## src/rtl/instruction_fetch_q.sv

```systemverilog
// Instruction fetch unit: one-outstanding syn/ack memory requests feeding a prefetch queue for decode.
// Optional FETCH_PERF_EN adds fetch/flush event counters.
module instruction_fetch_q #(
    parameter int unsigned          IWIDTH   = 32,
    parameter int unsigned          PC_WIDTH = 32,
    parameter int unsigned          QDEPTH   = 4,
    parameter logic [PC_WIDTH-1:0]  RESET_PC = '0,
    parameter int unsigned          PC_STEP  = 4
) (
    input  logic                f_clk,
    input  logic                f_rst,
    input  logic                f_i_ce,
    input  logic                f_i_stall,
    input  logic                f_i_change_pc,
    input  logic [PC_WIDTH-1:0] f_i_alu_pc,
    output logic                f_o_syn,
    output logic [PC_WIDTH-1:0] f_o_addr,
    input  logic                f_i_ack,
    input  logic [IWIDTH-1:0]   f_i_instr,
    input  logic                f_i_last,
    output logic [IWIDTH-1:0]   f_o_instr,
    output logic [PC_WIDTH-1:0] f_o_pc,
    output logic                f_o_ce
`ifdef FETCH_PERF_EN
    ,
    output logic [31:0]         f_o_fetch_cnt,
    output logic [31:0]         f_o_flush_cnt
`endif
);

    localparam int unsigned          PTR_W   = $clog2(QDEPTH);
    localparam int unsigned          CNT_W   = PTR_W + 1;
    localparam logic [CNT_W-1:0]     DEPTH_C = CNT_W'(QDEPTH);
    localparam logic [PC_WIDTH-1:0]  STEP_C  = PC_WIDTH'(PC_STEP);

    typedef enum logic [1:0] {
        S_IDLE = 2'd0,
        S_REQ  = 2'd1,
        S_HALT = 2'd2
    } state_t;

    state_t              state;
    logic [IWIDTH-1:0]   q_instr [QDEPTH];
    logic [PC_WIDTH-1:0] q_pc    [QDEPTH];
    logic [PTR_W-1:0]    rd_ptr;
    logic [PTR_W-1:0]    wr_ptr;
    logic [PTR_W-1:0]    rd_ptr_nxt;
    logic [CNT_W-1:0]    count;
    logic [CNT_W-1:0]    count_nxt;
    logic [PC_WIDTH-1:0] fetch_pc;
    logic [PC_WIDTH-1:0] addr_inc;
    logic                discard;
    logic                push;
    logic                pop;
    logic                room_nxt;
    logic [IWIDTH-1:0]   head_instr;
    logic [PC_WIDTH-1:0] head_pc;

    // Queue bookkeeping and the head entry as it will look after this edge
    always_comb begin
        push       = (state == S_REQ) && f_i_ack && !discard && !f_i_change_pc;
        pop        = f_o_ce && !f_i_stall && !f_i_change_pc;
        count_nxt  = count + CNT_W'(push) - CNT_W'(pop);
        rd_ptr_nxt = pop ? rd_ptr + PTR_W'(1) : rd_ptr;
        room_nxt   = count_nxt < DEPTH_C;
        addr_inc   = f_o_addr + STEP_C;
        head_instr = q_instr[rd_ptr_nxt];
        head_pc    = q_pc[rd_ptr_nxt];
        // Entry written this edge becomes head only when the queue drains to it
        if (push && (wr_ptr == rd_ptr_nxt)) begin
            head_instr = f_i_instr;
            head_pc    = f_o_addr;
        end
    end

    // Queue storage
    always_ff @(posedge f_clk) begin
        if (push) begin
            q_instr[wr_ptr] <= f_i_instr;
            q_pc[wr_ptr]    <= f_o_addr;
        end
    end

    // Fetch FSM, queue pointers and registered decode-side outputs
    always_ff @(posedge f_clk) begin
        if (f_rst) begin
            state     <= S_IDLE;
            f_o_syn   <= 1'b0;
            f_o_addr  <= RESET_PC;
            f_o_ce    <= 1'b0;
            f_o_instr <= '0;
            f_o_pc    <= '0;
            rd_ptr    <= '0;
            wr_ptr    <= '0;
            count     <= '0;
            fetch_pc  <= RESET_PC;
            discard   <= 1'b0;
        end else if (f_i_change_pc) begin
            rd_ptr   <= '0;
            wr_ptr   <= '0;
            count    <= '0;
            f_o_ce   <= 1'b0;
            fetch_pc <= f_i_alu_pc;
            if ((state == S_REQ) && !f_i_ack) begin
                // Request must complete on the bus; its response is dropped later
                discard <= 1'b1;
            end else begin
                discard <= 1'b0;
                if (f_i_ce) begin
                    state    <= S_REQ;
                    f_o_syn  <= 1'b1;
                    f_o_addr <= f_i_alu_pc;
                end else begin
                    state   <= S_IDLE;
                    f_o_syn <= 1'b0;
                end
            end
        end else begin
            if (push) begin
                wr_ptr <= wr_ptr + PTR_W'(1);
            end
            rd_ptr <= rd_ptr_nxt;
            count  <= count_nxt;
            f_o_ce <= (count_nxt != '0);
            if (count_nxt != '0) begin
                f_o_instr <= head_instr;
                f_o_pc    <= head_pc;
            end
            case (state)
                S_IDLE: begin
                    if (f_i_ce && (count < DEPTH_C)) begin
                        state    <= S_REQ;
                        f_o_syn  <= 1'b1;
                        f_o_addr <= fetch_pc;
                    end
                end
                S_REQ: begin
                    if (f_i_ack) begin
                        if (discard) begin
                            discard <= 1'b0;
                            if (f_i_ce && room_nxt) begin
                                f_o_addr <= fetch_pc;
                            end else begin
                                state   <= S_IDLE;
                                f_o_syn <= 1'b0;
                            end
                        end else begin
                            fetch_pc <= addr_inc;
                            if (f_i_last) begin
                                state   <= S_HALT;
                                f_o_syn <= 1'b0;
                            end else if (f_i_ce && room_nxt) begin
                                f_o_addr <= addr_inc;
                            end else begin
                                state   <= S_IDLE;
                                f_o_syn <= 1'b0;
                            end
                        end
                    end
                end
                default: begin
                end
            endcase
        end
    end

`ifdef FETCH_PERF_EN
    // Event counters, free-running modulo 2^32
    always_ff @(posedge f_clk) begin
        if (f_rst) begin
            f_o_fetch_cnt <= '0;
            f_o_flush_cnt <= '0;
        end else begin
            if (push) begin
                f_o_fetch_cnt <= f_o_fetch_cnt + 32'd1;
            end
            if (f_i_change_pc) begin
                f_o_flush_cnt <= f_o_flush_cnt + 32'd1;
            end
        end
    end
`endif

endmodule

```

## config.mk

```make
export PLATFORM = ihp-sg13g2
export DESIGN_NAME = instruction_fetch_q
export DESIGN_NICKNAME = d
export VERILOG_FILES = /design/src/rtl/instruction_fetch_q.sv
export SDC_FILE = /design/constraint.sdc
export NUM_CORES = 1
export LEC_CHECK = 0
export ABC_AREA = 1
export BUFFER_PORTS_ARGS = -buffer_cell sg13g2_buf_2
export CAP_MARGIN = 20
export CELL_PAD_IN_SITES_DETAIL_PLACEMENT = 0
export CELL_PAD_IN_SITES_GLOBAL_PLACEMENT = 1
export CORE_MARGIN = 20
export CORE_UTILIZATION = 48
export DETAILED_ROUTE_END_ITERATION = 10
export PLACE_DENSITY_LB_ADDON = 0.2
export SLEW_MARGIN = 5
export SYNTH_ARGS = -nofsm -noshare
export SYNTH_HDL_FRONTEND = slang
export SYNTH_SLANG_ARGS = --single-unit
export TNS_END_PERCENT = 50
```

## constraint.sdc

```tcl
create_clock -name f_clk -period 3.16 [get_ports f_clk]
set_clock_uncertainty 0.15 [all_clocks]
set_input_delay 0.316 -clock f_clk [delete_from_list [all_inputs] [get_ports f_clk]]
set_output_delay 0.316 -clock f_clk [all_outputs]
set_load 0.02 [all_outputs]
```

Yosys cells after proc, flatten, opt, wreduce, memory -nomap -nowiden
Memory sizes are Yosys's and may differ from the RTL's. A register that Yosys moved wholly into a read port is not among the register bits.
Index checks and enable logic that the tools add are counted.
{"block": "word_totals", "reg_bits": 76, "latch_bits": 0, "ram_bits": 256, "rom_bits": 0, "out_inout_bits": 98, "word_cells": 89, "mem_count": 2}
{"block": "op_classes", "addsub": 5, "multipliers": 0, "n_div": 0, "n_lt_le_gt_ge": 2, "eq_ne": 8, "shift": 0, "mux": 39, "n_bitwise": 1, "n_reduce_logical": 23}
{"memory": "q_instr", "words": 4, "word_bits": 32, "rd": 1, "rd_clocked_by_memory_dff": 1, "wr": 1, "line": "43", "rtl": "logic [IWIDTH-1:0] q_instr [QDEPTH];"}
{"memory": "q_pc", "words": 4, "word_bits": 32, "rd": 1, "rd_clocked_by_memory_dff": 1, "wr": 1, "line": "44", "rtl": "logic [PC_WIDTH-1:0] q_pc [QDEPTH];"}
{"operator": "two-way mux 32 bit", "n": 13}
{"operator": "one-hot mux 32 bit (2 select lines)", "n": 1}
{"operator": "adder 32 x 3 -> 32 bit (second input constant)", "n": 1}
{"operator": "two-way mux 2 bit", "n": 8}
{"operator": "two-way mux 1 bit", "n": 15}
{"operator": "logical AND 1 bit", "n": 8}
{"operator": "AND reduction 7 bit", "n": 1}
{"operator": "less-than comparator 3 bit (second input constant)", "n": 2}
{"operator": "inequality test 2 bit (second input constant)", "n": 3}
{"operator": "inequality test 3 bit (second input constant)", "n": 2}
{"operator": "nonzero test 3 bit", "n": 2}
{"operator": "adder 2 x 1 -> 2 bit (second input constant)", "n": 2}
{"operator": "logical NOT 1 bit", "n": 4}
{"operator": "inequality test 4 bit (second input constant)", "n": 1}
{"operator": "one-hot mux 2 bit (2 select lines)", "n": 1}
{"operator": "AND reduction 2 bit", "n": 2}
{"operator": "AND reduction 4 bit", "n": 1}
{"operator": "nonzero test 2 bit", "n": 2}
{"operator": "adder 3 x 1 -> 3 bit", "n": 1}
{"operator": "inequality test 3 x 2 -> 1 bit (second input constant)", "n": 1}
{"operator": "AND reduction 3 bit", "n": 1}
{"operator": "subtractor 3 x 1 -> 3 bit", "n": 1}
{"operator": "== test 2 x 1 -> 1 bit (second input constant)", "n": 1}
{"operator": "logical NOT 2 bit", "n": 1}
{"operator": "3 further kinds", "n": 3}

Depth between registers and ports, before layout
{"block": "depth", "depth_word": 14, "ltp_mapped": 21, "ltp_nobuf": 18}

Worst setup path before layout
Ideal clock, no wire load.
{"block": "synth_path", "path_kind": "reg-to-reg", "start": "reg f_o_addr[3]", "end": "reg f_o_addr[29]", "arrival_ps": 2176, "t_required_ps": 2888, "setup_slack_ps": 712, "path_stages_with_launch": 21, "path_buffers": 6, "period_less_slack_ps": 2448, "path_cell_list": "dfrbpq_1 -> buf_8 -> nand2_2 -> nor3_2 -> nand4_1 -> buf_4 -> nor3_2 -> nand4_1 -> buf_4 -> nor3_2 -> nand4_1 -> buf_4 -> nor3_2 -> nand4_1 -> buf_4 -> nor3_2 -> buf_8 -> nand3_1 -> nand2_2 -> nand3_1 -> a21oi_2"}
{"block": "synth_between", "elab_chain_cells": 7}
{"item": "from (decl)", "line": "17", "rtl": "output logic [PC_WIDTH-1:0] f_o_addr,"}
{"item": "from (signal assigned)", "line": "112", "rtl": "f_o_addr <= f_i_alu_pc;"}
{"item": "from (signal assigned)", "line": "134", "rtl": "f_o_addr <= fetch_pc;"}
{"item": "from (signal assigned)", "line": "142", "rtl": "f_o_addr <= fetch_pc;"}
{"item": "adder 32 x 3 -> 32 bit", "line": "66", "rtl": "addr_inc = f_o_addr + STEP_C;"}
{"item": "two-way mux 32 bit", "line": "152", "rtl": "end else if (f_i_ce && room_nxt) begin"}
{"item": "two-way mux 32 bit", "line": "149", "rtl": "if (f_i_last) begin"}
{"item": "two-way mux 32 bit", "line": "139", "rtl": "if (discard) begin"}
{"item": "two-way mux 32 bit", "line": "138", "rtl": "if (f_i_ack) begin"}
{"item": "one-hot mux 32 bit (2 select lines)", "line": "129", "rtl": "case (state)"}
{"item": "two-way mux 32 bit", "line": "98", "rtl": "end else if (f_i_change_pc) begin"}
Every way passes these cells. The select of a mux whose other input is x is not followed.
A chain may end at the register's enable or synchronous reset.

Worst setup path in the final report
{"block": "layout_path", "start": "reg state[1]", "end": "reg f_o_instr[27], read port of q_instr"}
{"block": "layout_between", "elab_chain_cells": 8}
{"item": "from (decl)", "line": "42", "rtl": "state_t state;"}
{"item": "from (signal assigned)", "line": "87", "rtl": "state <= S_IDLE;"}
{"item": "from (signal assigned)", "line": "110", "rtl": "state <= S_REQ;"}
{"item": "from (signal assigned)", "line": "114", "rtl": "state <= S_IDLE;"}
{"item": "== test 2 x 1 -> 1 bit", "line": "61", "rtl": "push = (state == S_REQ) && f_i_ack && !discard && !f_i_change_pc;"}
{"item": "logical AND 1 bit (3 in a row)", "line": "61"}
{"item": "adder 3 x 1 -> 3 bit", "line": "63", "rtl": "count_nxt = count + CNT_W'(push) - CNT_W'(pop);"}
{"item": "subtractor 3 x 1 -> 3 bit", "line": "63"}
{"item": "nonzero test 3 bit", "line": "125", "rtl": "if (count_nxt != '0) begin"}
{"item": "AND reduction 2 bit (no line)"}
{"item": "to (decl)", "line": "21", "rtl": "output logic [IWIDTH-1:0] f_o_instr,"}
Every way passes these cells.

==> results.md <==
- Metal4 wire length: 1240 um
- Hold/Removal Path Class: in -> reg
- Min Tclk post-route: 2.78 ns
- Pin count of the biggest net entering global routing: 9
- Htree depth: 3
- Core ar.: 71100 sq um
- LEAKAGE: 1.99 uW
- Total Wirelength: 69600 um
- Critical path's top delay family: buffers and inverters
- RSZ-0062 raised after global routing: false
- Max Buffers Root-to-Sink: 3
- CP max-delay cell: nor2_1
- CP Max Fanout: 8
- DIE WIDTH: 309 um
- Max-Cap Viols: 0
- Tapcell Cnt: 0
- Critical path type: reg -> reg
- Clock-pin slew on the worst setup and hold paths: 0.03 ns
- Vias in the first global route: 16400
- Via density: 5.62
- Worst skew pair latency: 0.35 ns
- PortBufs: 168
- Routed WL per cell: 24.6 um
- Post-cts sizing count: 0
- Slew margin rel.: 0.774
- Global Route Usage Sum: 0.0941
- Hpwl dp: 54100 um
- Post-layout nets: 2901
- Status: finished clean
- TritonRoute pass-1 iters: 5
- CP peak stage delay: 0.25 ns
- Max-fanout violation count: 0
- YS warnings: 1
- Buf+Inv Stages, Crit Path: 9
- Rows: 70
- Metal2 wire length: 35600 um
- Achievable frequency: 359 MHz
- Die height: 309 um
- Placed Instances: 2750
- Initial antenna violation count: 0
- Total negative slack: 0 ns
- # DRC: 0
- Slew Viols, Final: 0
- Cts bufs inserted: 59
- Initial core utilization: 0.490
- CP Data Required Time: 3.23 ns
- VDD IR-drop max: 0.0122 V
- Hold Vio Cnt, Final: 0
- Util after Layout: 0.597
- Die ar.: 95700 sq um
- First DRT Iteration DRCs: 619
- Critical Path AT: 2.86 ns
- Worst Tran Pin Value: 0.567 ns
- DRT antenna net count: 0
- Final setup fails: 0
- Area growth from synthesis to layout: 21.9%
- CTS tree: built
- Post-synth cell types: 28
- Worst hold slack: 0.0434 ns
- Mapped Area: 34800 sq um
- # IOs: 169
- First-pass GRT wire length: 109000 um
- Final non-filler cell total: 2835
- Syn avg cell area: 16.3 sq um
- CTS Sinks: 396
- Gp weighted congestion: 0.529
- Synthesized flop and latch total: 396
- Antenna cell count: 0
- Root buffer cell: buf_8
- Setup crit start kind: flop
- Cells after Synth: 2141
- Global route overflow: 0
- Worst path cell trace: inv_1 -> nand2_1 -> nor2_1 -> inv_1 -> nor2_1 -> inv_1 -> nor2_1 -> inv_2 -> nand2_1 -> nand2_1 -> nand2_1 -> xnor2_1 -> inv_1 -> nand3_1 -> nand2_1 -> inv_1 -> buf_1 -> buf_1 -> buf_1 -> o21ai_1 -> a21oi_1
- Tcrit/Tclk final: 0.881
- Share of cells above drive strength 1: 0.0945
- Worst setup EP type: flop
- Sequential-to-total area share from yosys stat: 0.557
- DR vias: 15900
- DR WL Metal3: 32700 um
- Pwr Density: 307 nW/um^2
==> worst reg2reg max path, stage by stage (launching register included) <==
cell and delay (ns):
dfrbpq_1 0.16, inv_1 0.06, nand2_1 0.09, nor2_1 0.09
inv_1 0.06, nor2_1 0.15, inv_1 0.08, nor2_1 0.25
inv_2 0.14, nand2_1 0.09, nand2_1 0.06, nand2_1 0.05
xnor2_1 0.11, inv_1 0.06, nand3_1 0.04, nand2_1 0.07
inv_1 0.25, buf_1 0.19, buf_1 0.16, buf_1 0.18
o21ai_1 0.09, a21oi_1 0.07
==> kinds of logic (layout without fill, tap and decap cells) <==
| group | Yosys count | count (layout) | share of synthesized area |
|---|---|---|---|
| compound gates | 757 | 757 | 0.209 |
| xor+xnor | 25 | 25 | 0.0104 |
| buf+inv | 365 | 664 | 0.0719 |
| flops | 396 | 396 | 0.557 |
| mux | 64 | 64 | 0.0333 |
| other cells | 1 | 396 | 0.000208 |
| simple gates | 533 | 533 | 0.118 |
==> cells in the mapped netlist <==
library cell  count  area [sq um]
a221oi_1         54           784
nand3b_1          2          25.4
nand3_1           5          45.4
buf_1           172          1250
nand2_1         327          2370
mux2_1           64          1160
nand2b_1         66           599
nor3_1            5          45.4
buf_4             7           102
and2_1            4          36.3
a21oi_2           1          14.5
tiehi             1          7.26
nor3_2            6          98.0
dfrbpq_1        396         19400
nor2_1          103           748
nand4_1           6          65.3
a22oi_1          65           705
buf_8             3          70.8
buf_2            18           163
nand2_2           3          32.7
nor2b_1           6          54.4
o21ai_1         371          3370
a21oi_1         266          2410
inv_4             1          10.9
inv_2             9          65.3
xnor2_1          23           334
xor2_1            2          29.0
inv_1           155           844
==> repair_timing <==
item / CTS / global route
endpoints found under the setup margin: 8 / 12
gates cloned: 0 / 0
endpoints found under the hold margin: 6 / 3
hold buffers: 6 / 3
setup buffers: 2 / 8
pin swaps: 3 / 3
==> sequential cells by signal (all words and copies together) (netlist names) <==
name,count
q_instr,128
f_o_ce,1
f_o_addr,32
q_pc,128
discard,1
count,3
fetch_pc,32
state,2
wr_ptr,2
f_o_pc,32
f_o_syn,1
f_o_instr,32
rd_ptr,2
==> area by class of cell <==
| class | instances | area, sq um |
|---|---|---|
| Tie cell | 396 | 2870 |
| Inverter | 165 | 920 |
| Fill cell | 3848 | 28600 |
| Timing Repair Buffer | 433 | 3590 |
| Clock buffer | 65 | 2750 |
| Multi-Input combinational cell | 1379 | 12900 |
| Sequential cell | 396 | 19400 |
| Clock inverter | 1 | 10.9 |
==> through the flow <==
| stage | setup slack, ns | instance area [sq um] | power (uW) |
|---|---|---|---|
| 6_report | 0.376 | 42500 | 13000 |
| 5_1_grt | 0.0301 | 42500 | 13500 |
| 4_1_cts | 0.0448 | 42400 | 13100 |
| 3_5_place_dp | -0.0636 | 39500 | 8840 |
| 3_3_place_gp | 0.0754 | 39500 | 8810 |
| 2_1_floorplan | 0.712 | 37700 | 8420 |
==> placed cells by master (no fill, tap or decap) <==
cell,netlist,layout
a21oi_2,1,1
a21oi_1,266,266
inv_2,9,9
o21ai_1,371,371
a22oi_1,65,65
xnor2_1,23,23
nand3b_1,2,2
nand2b_1,66,66
nand4_1,6,6
buf_8,3,11
buf_2,18,178
mux2_1,64,64
and2_1,4,4
inv_4,1,2
buf_1,172,242
inv_1,155,155
nor2_1,103,103
dlygate4sd3_1,0,9
a221oi_1,54,54
xor2_1,2,2
buf_16,0,56
tiehi,1,396
dfrbpq_1,396,396
nand2_1,327,327
nor3_2,6,6
nand2_2,3,3
buf_4,7,2
nand3_1,5,5
nor2b_1,6,6
nor3_1,5,5
==> power by group <==
group	internal (uW)	switching [uW]
registers	7380	180
clock network	2770	1480
logic	475	757
==> final timing paths <==
path / startpoint / end / slack, ns / depth (start not counted)
hold reg to reg: q_instr[3][5]$_DFFE_PP_ / q_instr[3][5]$_DFFE_PP_ / 0.14 / 2
hold / removal: f_i_instr[13] / f_o_instr[13]$_SDFFE_PP0P_ / 0.04 / 3
setup reg to reg: state[1]$_SDFFE_PP0P_ / f_o_instr[27]$_SDFFE_PP0P_ / 0.38 / 21
setup / recovery: state[1]$_SDFFE_PP0P_ / f_o_instr[27]$_SDFFE_PP0P_ / 0.38 / 21
==> layer usage <==
layer,part of all wire,GRT usage,vias to the layer above
Metal4,0.018,0,0
Metal3,0.47,0.162,215
Metal5,0,0,-
Metal2,0.51,0.219,7184
Metal1,-,-,8536
Note: power is estimated with default switching activity, not from simulation.
